[config.mk]
export PLATFORM = ihp-sg13g2
export DESIGN_NAME = fmmu_seq_ctrl_flat
export DESIGN_NICKNAME = d
export VERILOG_FILES = /design/src/rtl/fmmu_seq_ctrl_if.sv /design/src/rtl/fmmu_seq_ctrl.sv /design/src/flat_wrapper.sv
export SDC_FILE = /design/constraint.sdc
export NUM_CORES = 1
export LEC_CHECK = 0
export BUFFER_PORTS_ARGS = -buffer_cell sg13g2_buf_2
export CAP_MARGIN = 5
export CORE_UTILIZATION = 35
export DETAILED_ROUTE_END_ITERATION = 7
export SYNTH_ARGS = -nofsm -noshare
export SYNTH_HDL_FRONTEND = slang
export SYNTH_SLANG_ARGS = --single-unit
[constraint.sdc]
create_clock -name rxc -period 12.38 [get_ports rxc]
set_clock_uncertainty 0.1 [all_clocks]
set_input_delay 1.857 -clock rxc [delete_from_list [all_inputs] [get_ports rxc]]
set_output_delay 1.857 -clock rxc [all_outputs]
set_load 0.02 [all_outputs]
[src/rtl/fmmu_seq_ctrl_if.sv]
// ============================================================================
// Module   : fmmu_seq_ctrl_if
// Brief    : Process-RAM byte bus between the FMMU sequencer and the RAM.
// Revision : 1.0  initial release
// ============================================================================
`default_nettype none

interface fmmu_seq_ctrl_if;
    logic [15:0] bus_addr;
    logic        bus_rd;
    logic        bus_wr;
    logic [7:0]  bus_wdata;
    logic [7:0]  bus_rdata;

    modport master (
        output bus_addr,
        output bus_rd,
        output bus_wr,
        output bus_wdata,
        input  bus_rdata
    );

    modport slave (
        input  bus_addr,
        input  bus_rd,
        input  bus_wr,
        input  bus_wdata,
        output bus_rdata
    );
endinterface

`default_nettype wire

[src/rtl/fmmu_seq_ctrl.sv]
// ============================================================================
// Module   : fmmu_seq_ctrl
// Brief    : FMMU byte sequencer mapping logical datagram bytes to process RAM.
// Revision : 1.0  initial release
// ============================================================================
`default_nettype none

module fmmu_seq_ctrl #(
    parameter logic [7:0] LOG_CMD_LRD = 8'd10,
    parameter logic [7:0] LOG_CMD_LWR = 8'd11,
    parameter logic [7:0] LOG_CMD_LRW = 8'd12
) (
    input  wire logic        rxc,
    input  wire logic        RSTN,
    input  wire logic        sub_start,
    input  wire logic [7:0]  sub_command,
    input  wire logic [31:0] sub_address,
    input  wire logic [15:0] sub_len,
    input  wire logic        rx_valid,
    input  wire logic [7:0]  rx_data,
    input  wire logic        frame_end,
    input  wire logic        cfg_enable,
    input  wire logic [31:0] cfg_log_start,
    input  wire logic [15:0] cfg_log_len,
    input  wire logic [15:0] cfg_phys_start,
    input  wire logic [1:0]  cfg_type,
    fmmu_seq_ctrl_if.master  bus,
    output logic             tx_valid,
    output logic [7:0]       tx_data,
    output logic             wkc_valid,
    output logic [1:0]       wkc_inc,
    output logic             busy
);

    typedef enum logic [1:0] {
        IDLE = 2'd0,
        DATA = 2'd1,
        DONE = 2'd2
    } state_t;

    state_t      r_state;
    logic [7:0]  r_cmd;
    logic [31:0] r_addr;
    logic [15:0] r_len;
    logic [15:0] r_cnt;
    logic        r_rd_hit;
    logic        r_wr_hit;
    logic        r_rd_q;
    logic [7:0]  r_rx_q;

    logic        w_byte;
    logic        w_last;
    logic        w_is_log;
    logic [31:0] w_laddr;
    logic [32:0] w_off33;
    logic        w_hit;
    logic        w_rd;
    logic        w_wr;
    logic        w_rd_hit_nxt;
    logic        w_wr_hit_nxt;
    logic [1:0]  w_wkc;

    // A byte arriving together with a new header belongs to no datagram.
    assign w_byte   = (r_state == DATA) && rx_valid && !sub_start;
    assign w_last   = (r_cnt == r_len - 16'd1);
    assign w_is_log = (sub_command == LOG_CMD_LRD) || (sub_command == LOG_CMD_LWR) ||
                      (sub_command == LOG_CMD_LRW);

    // Bit 32 of the offset flags a byte below the window start.
    assign w_laddr = r_addr + {16'd0, r_cnt};
    assign w_off33 = {1'b0, w_laddr} - {1'b0, cfg_log_start};
    assign w_hit   = cfg_enable && (cfg_log_len != 16'd0) && !w_off33[32] &&
                     (w_off33[31:0] < {16'd0, cfg_log_len});

    assign w_rd = w_byte && w_hit && cfg_type[0] &&
                  ((r_cmd == LOG_CMD_LRD) || (r_cmd == LOG_CMD_LRW));
    assign w_wr = w_byte && w_hit && cfg_type[1] &&
                  ((r_cmd == LOG_CMD_LWR) || (r_cmd == LOG_CMD_LRW));

    assign w_rd_hit_nxt = r_rd_hit | w_rd;
    assign w_wr_hit_nxt = r_wr_hit | w_wr;

    always_comb begin
        w_wkc = 2'd0;
        if (r_cmd == LOG_CMD_LRD)
            w_wkc = {1'b0, w_rd_hit_nxt};
        else if (r_cmd == LOG_CMD_LWR)
            w_wkc = {1'b0, w_wr_hit_nxt};
        else
            w_wkc = {w_wr_hit_nxt, w_rd_hit_nxt};
    end

    assign bus.bus_rd    = w_rd;
    assign bus.bus_wr    = w_wr;
    assign bus.bus_addr  = (w_rd || w_wr) ? (cfg_phys_start + w_off33[15:0]) : 16'd0;
    assign bus.bus_wdata = w_wr ? rx_data : 8'd0;

    // Read data arrives one cycle after the strobe, so the tx mux is late.
    assign tx_data = r_rd_q ? bus.bus_rdata : r_rx_q;
    assign busy    = (r_state != IDLE);

    always_ff @(posedge rxc or negedge RSTN) begin
        if (!RSTN) begin
            r_state   <= IDLE;
            r_cmd     <= 8'd0;
            r_addr    <= 32'd0;
            r_len     <= 16'd0;
            r_cnt     <= 16'd0;
            r_rd_hit  <= 1'b0;
            r_wr_hit  <= 1'b0;
            r_rd_q    <= 1'b0;
            r_rx_q    <= 8'd0;
            tx_valid  <= 1'b0;
            wkc_valid <= 1'b0;
            wkc_inc   <= 2'd0;
        end else begin
            tx_valid  <= w_byte;
            r_rd_q    <= w_rd;
            wkc_valid <= 1'b0;
            wkc_inc   <= 2'd0;
            if (w_byte) begin
                r_rx_q   <= rx_data;
                r_cnt    <= r_cnt + 16'd1;
                r_rd_hit <= w_rd_hit_nxt;
                r_wr_hit <= w_wr_hit_nxt;
            end
            if (sub_start) begin
                if (w_is_log) begin
                    r_cmd    <= sub_command;
                    r_addr   <= sub_address;
                    r_len    <= sub_len;
                    r_cnt    <= 16'd0;
                    r_rd_hit <= 1'b0;
                    r_wr_hit <= 1'b0;
                    if (sub_len == 16'd0) begin
                        r_state   <= DONE;
                        wkc_valid <= 1'b1;
                    end else begin
                        r_state <= DATA;
                    end
                end else begin
                    r_state <= IDLE;
                end
            end else begin
                case (r_state)
                    DATA: begin
                        if (w_byte && w_last) begin
                            r_state   <= DONE;
                            wkc_valid <= 1'b1;
                            wkc_inc   <= w_wkc;
                        end else if (frame_end) begin
                            r_state <= IDLE;
                        end
                    end
                    DONE:    r_state <= IDLE;
                    default: r_state <= IDLE;
                endcase
            end
        end
    end

endmodule

`default_nettype wire

[src/flat_wrapper.sv]
// flat-port wrapper written by rule: the top's interface ports become plain ports
module fmmu_seq_ctrl_flat 
#(
    parameter logic [7:0] LOG_CMD_LRD = 8'd10,
    parameter logic [7:0] LOG_CMD_LWR = 8'd11,
    parameter logic [7:0] LOG_CMD_LRW = 8'd12
)
  (rxc, RSTN, sub_start, sub_command, sub_address, sub_len, rx_valid, rx_data, frame_end, cfg_enable, cfg_log_start, cfg_log_len, cfg_phys_start, cfg_type, tx_valid, tx_data, wkc_valid, wkc_inc, busy, bus_bus_addr, bus_bus_rd, bus_bus_wr, bus_bus_wdata, bus_bus_rdata);
  fmmu_seq_ctrl_if bus_i ();
  input  wire logic rxc;
  input  wire logic RSTN;
  input  wire logic sub_start;
  input  wire logic [7:0] sub_command;
  input  wire logic [31:0] sub_address;
  input  wire logic [15:0] sub_len;
  input  wire logic rx_valid;
  input  wire logic [7:0] rx_data;
  input  wire logic frame_end;
  input  wire logic cfg_enable;
  input  wire logic [31:0] cfg_log_start;
  input  wire logic [15:0] cfg_log_len;
  input  wire logic [15:0] cfg_phys_start;
  input  wire logic [1:0] cfg_type;
  output logic tx_valid;
  output logic [7:0] tx_data;
  output logic wkc_valid;
  output logic [1:0] wkc_inc;
  output logic busy;
  output wire logic [$bits(bus_i.bus_addr)-1:0] bus_bus_addr;
  output wire logic [$bits(bus_i.bus_rd)-1:0] bus_bus_rd;
  output wire logic [$bits(bus_i.bus_wr)-1:0] bus_bus_wr;
  output wire logic [$bits(bus_i.bus_wdata)-1:0] bus_bus_wdata;
  input wire logic [$bits(bus_i.bus_rdata)-1:0] bus_bus_rdata;
  assign bus_bus_addr = bus_i.bus_addr;
  assign bus_bus_rd = bus_i.bus_rd;
  assign bus_bus_wr = bus_i.bus_wr;
  assign bus_bus_wdata = bus_i.bus_wdata;
  assign bus_i.bus_rdata = bus_bus_rdata;
  fmmu_seq_ctrl #(.LOG_CMD_LRD(LOG_CMD_LRD), .LOG_CMD_LWR(LOG_CMD_LWR), .LOG_CMD_LRW(LOG_CMD_LRW)) u_core (.rxc(rxc), .RSTN(RSTN), .sub_start(sub_start), .sub_command(sub_command), .sub_address(sub_address), .sub_len(sub_len), .rx_valid(rx_valid), .rx_data(rx_data), .frame_end(frame_end), .cfg_enable(cfg_enable), .cfg_log_start(cfg_log_start), .cfg_log_len(cfg_log_len), .cfg_phys_start(cfg_phys_start), .cfg_type(cfg_type), .bus(bus_i), .tx_valid(tx_valid), .tx_data(tx_data), .wkc_valid(wkc_valid), .wkc_inc(wkc_inc), .busy(busy));
endmodule
==> Flow_metrics.wiki <==
{| class="wikitable"
! Metric !! Value
|-
| Result of the run || complete, but fails checks
|-
| Violations in the final reports || max-fanout violations
|-
| Cell area after layout || 21200 µm²
|-
| Maximum resistive drop on vdd || 2.18 mV
|-
| Cell Int Power || 0.861 mW
|-
| Total number of vias || 11300
|-
| Rel. slew slack || 76.5%
|-
| WL per Instance || 27.7 µm
|-
| Starting density of the core || 35.8%
|-
| H-tree depth reported by CTS || 4
|-
| Most used cell along the critical path || sg13g2_a221oi_1
|-
| Proportion of power drawn by combinational gates || 44.0%
|-
| P_sw || 0.469 mW
|-
| Antenna violations before repair || 0
|-
| Final Hold Vio Count || 0
|-
| Required time of the critical path || around 10 ns
|-
| Die Y-Extent || 274 µm
|-
| Sequential Power Share || between 30% and 40%
|-
| CTS tree || done
|-
| Mapped Avg Cell Area || 12.3 µm²
|-
| Share of Yosys cell area claimed by the top area cell type || 21.8%
|-
| Maximum fanout along the worst path || 8
|-
| Clock tree root driver cell || sg13g2_buf_8
|-
| Leakage power || roughly 2200 nW
|-
| Type of element launching the critical path || input pin
|-
| Gp weighted congestion || about 0.54
|-
| Delay of the slowest cell on the worst path || 0.41 ns
|-
| Share of cells above drive strength 1 || 12.6%
|-
| Mapped cell area || 20000 µm²
|-
| Tap Count || 0
|-
| Net total in the final layout || 1859
|-
| Time the final worst path needs with I/O delays and setup || 7.79 ns
|-
| Detailed Route WL || 47.6 mm
|-
| Number of buffers added by the clock tree synthesis step || 17
|-
| Worst path arrival time || a little under 6 ns
|-
| Flops & latches, synth || 89
|-
| Maximum clock frequency || between 100 and 150 MHz
|-
| Count of input and output buffers || between 150 and 200
|-
| Setup-failing EPs final || 0
|-
| Yosys warning count || 1
|-
| Global-route wire length before repair || 73.5 mm
|-
| Clock latency at the later pin of the worst-skew pair || 0.31 ns
|-
| Hold Slack || 0.174 ns
|-
| Syn Nets || 1774
|-
| Worst min path class || register to register
|-
| Largest cells by area after synthesis || sg13g2_dfrbpq_1, sg13g2_mux2_1, sg13g2_xnor2_1, sg13g2_o21ai_1, sg13g2_nor2_1
|-
| Proportion of total power due to net switching || between 30% and 40%
|-
| Setup repair after global routing missed its margin || no
|-
| Vias per cell || around 6.6
|-
| Longest Clk Path Bufs || 2
|-
| Number of pins exceeding their max-slew limit in the final report || 0
|-
| Floorplan Core Area || 55900 µm²
|-
| Antenna cell count || 0
|-
| Ordered list of cells on the worst path || buf_2 > inv_1 > a22oi_1 > a221oi_1 > a21o_1 > a221oi_1 > or2_1 > a21o_1 > o21ai_1 > buf_1 > o21ai_1 > nand4_1 > a221oi_1 > or3_1 > a221oi_1 > nand4_1 > or4_1 > nor4_2 > or2_1 > buf_1 > buf_1 > and2_1 > buf_2
|-
| Relative area change from synthesis to final layout || 5.87%
|-
| Category of the critical setup timing path || input pin to primary output
|-
| HPWL after DPL || 39.5 mm
|-
| Total routing usage reported by global routing || 8.10%
|-
| DRC || 0
|-
| Cell accounting for the most synthesized area || sg13g2_dfrbpq_1
|-
| Grt total ovfl || 0
|-
| Setup tns final || 0 ns
|-
| Std-Cell Rows || 62
|-
| Die X || 274 µm
|-
| Type of element capturing the critical path || primary output
|-
| Sinks on Clock Net || 89
|-
| Share of power burned in the clock network || 22.4%
|-
| Number of buffers inserted for hold repair after clock tree synthesis || 0
|-
| DRT iter0 DRCs || between 600 and 700
|-
| Drt first pass iters || 4
|-
| Overall die area || 75200 µm²
|-
| Period Utilization, post-route || approximately 63%
|-
| Most frequent cells in the layout || sg13g2_buf_2, sg13g2_nor2_1, sg13g2_nand2_1
|-
| Largest net degree at the start of global routing || 17
|-
| Cell count after synthesis || about 1600
|-
| Clock-pin slew on the worst setup and hold paths || approximately 0.030 ns
|-
| Number of global-route vias before repair || 11300
|-
| Sequential area share after synthesis || 21.8%
|-
| Placement-stage cell area || 20400 µm²
|-
| Library cell contributing the largest single delay on the critical path || sg13g2_a221oi_1
|-
| Count of instances resized after the clock tree is built || 0
|-
| Most frequent standard cell in the layout excluding fill and tap cells || sg13g2_buf_2
|-
| Number of maximum-capacitance constraint violations || 0
|-
| Distinct cell type count of the synthesized netlist || 36
|-
| Worst Tran Pin Value || 0.589 ns
|-
| Top-level I/O count || 183
|-
| P per Cell Area || 62.8 nW/µm²
|-
| DRT antenna net count || 0
|-
| Number of buffers inserted to repair setup after CTS || 0
|-
| Max-fanout violation count || 1
|}
metal layers:
layer	GRT usage (%)	wire (µm)
Metal5	0	15
Metal3	13.5	22200
Metal4	0.442	1940
Metal2	19.0	23500
cells by family after synthesis:
kind of cell,count (synthesis),share of synthesized area [%]
DFF,89,21.8
muxes,80,7.25
buffers and inverters,273,11.3
xor gates and xnor gates,130,9.43
and+or+nand+nor,716,32.3
AOI/OAI and AO/OA,342,18.0
per-stage QoR:
step	setup WS (ns)	util [%]	power [mW]	cells
floorplan	5.56	-	0.942	1630
global placement	4.74	36.5	1.02	1696
detailed placement	4.61	36.5	1.03	1696
CTS	4.60	37.9	1.33	1720
global route	4.20	37.9	1.42	1720
finish	4.59	37.9	1.33	1720
flip-flops by register name, indices dropped and copies added (netlist names):
register and count:
u_core.r_cnt 16, u_core.r_addr 32, u_core.wkc_valid 1, u_core.r_state 2
u_core.tx_valid 1, u_core.r_len 16, u_core.r_rd_q 1, u_core.r_rx_q 8
u_core.r_rd_hit 1, u_core.r_wr_hit 1, u_core.r_cmd 8, u_core.wkc_inc 2
final cells by class:
class                           instances  area, µm²
Sequential cell                        89       4360
Clock inverter                          7       38.1
Multi-Input combinational cell       1268      13400
Inverter                               79        430
Timing Repair Buffer                  260       2220
Fill cell                            3741      34700
Clock buffer                           17        749
critical path, delay by kind of cell:
kind | cells | cell delay [ns]
buffers and inverters | 6 | 0.83
AOI/OAI and AO/OA | 9 | 1.64
and+or+nand+nor | 8 | 1.50
cells in the mapped netlist:
| cell type | count |
|---|---|
| sg13g2_or3_1 | 11 |
| sg13g2_buf_4 | 11 |
| sg13g2_and2_1 | 63 |
| sg13g2_a22oi_1 | 43 |
| sg13g2_nor3_1 | 57 |
| sg13g2_nand2_1 | 141 |
| sg13g2_a21o_1 | 35 |
| sg13g2_buf_1 | 131 |
| sg13g2_or4_1 | 13 |
| sg13g2_nand2_2 | 2 |
| sg13g2_dfrbpq_1 | 89 |
| sg13g2_nand3_1 | 57 |
| sg13g2_nor4_1 | 42 |
| sg13g2_and3_1 | 14 |
| sg13g2_mux2_1 | 80 |
| sg13g2_a21oi_2 | 3 |
| sg13g2_nor2_1 | 148 |
| sg13g2_nand3b_1 | 4 |
| sg13g2_xnor2_1 | 94 |
| sg13g2_a221oi_1 | 51 |
| sg13g2_buf_16 | 4 |
| sg13g2_xor2_1 | 36 |
| sg13g2_nand4_1 | 31 |
| sg13g2_o21ai_1 | 129 |
| sg13g2_a21o_2 | 1 |
| sg13g2_nor2_2 | 4 |
| sg13g2_buf_8 | 7 |
| sg13g2_nor3_2 | 2 |
| sg13g2_or2_1 | 32 |
| sg13g2_and4_1 | 14 |
| sg13g2_inv_1 | 79 |
| sg13g2_nor4_2 | 6 |
| sg13g2_buf_2 | 41 |
| sg13g2_a21oi_1 | 80 |
| sg13g2_nor2b_1 | 38 |
| sg13g2_nand2b_1 | 37 |
path summary, 6_finish.rpt:
| kind | slack, ns | to | cells past startpoint | startpoint |
|---|---|---|---|---|
| setup / recovery | 4.59 | bus_bus_addr[7] | 23 | cfg_log_start[0] |
| hold / removal | 0.17 | u_core.r_cmd[4]$_DFFE_PN0P_ | 1 | u_core.r_cmd[4]$_DFFE_PN0P_ |
| setup reg to reg | 7.46 | u_core.wkc_inc[0]$_DFF_PN0_ | 20 | u_core.r_cnt[0]$_DFF_PN0_ |
| hold reg to reg | 0.17 | u_core.r_cmd[4]$_DFFE_PN0P_ | 1 | u_core.r_cmd[4]$_DFFE_PN0P_ |
| max in group asynchronous | 9.42 | u_core.r_cnt[1]$_DFF_PN0_ | 6 | RSTN |
| min in group asynchronous | 1.68 | u_core.r_rx_q[0]$_DFFE_PN0P_ | 1 | RSTN |
power groups by stage:
stage | Combinational, mW | Clock [mW] | Sequential (mW)
after floorplan | 0.509 | 0 | 0.433
after global placement | 0.566 | 0 | 0.451
after detailed placement | 0.577 | 0 | 0.452
after CTS | 0.578 | 0.302 | 0.448
after global routing | 0.650 | 0.314 | 0.452
final | 0.586 | 0.298 | 0.448
(Power assumes the default switching activity.)
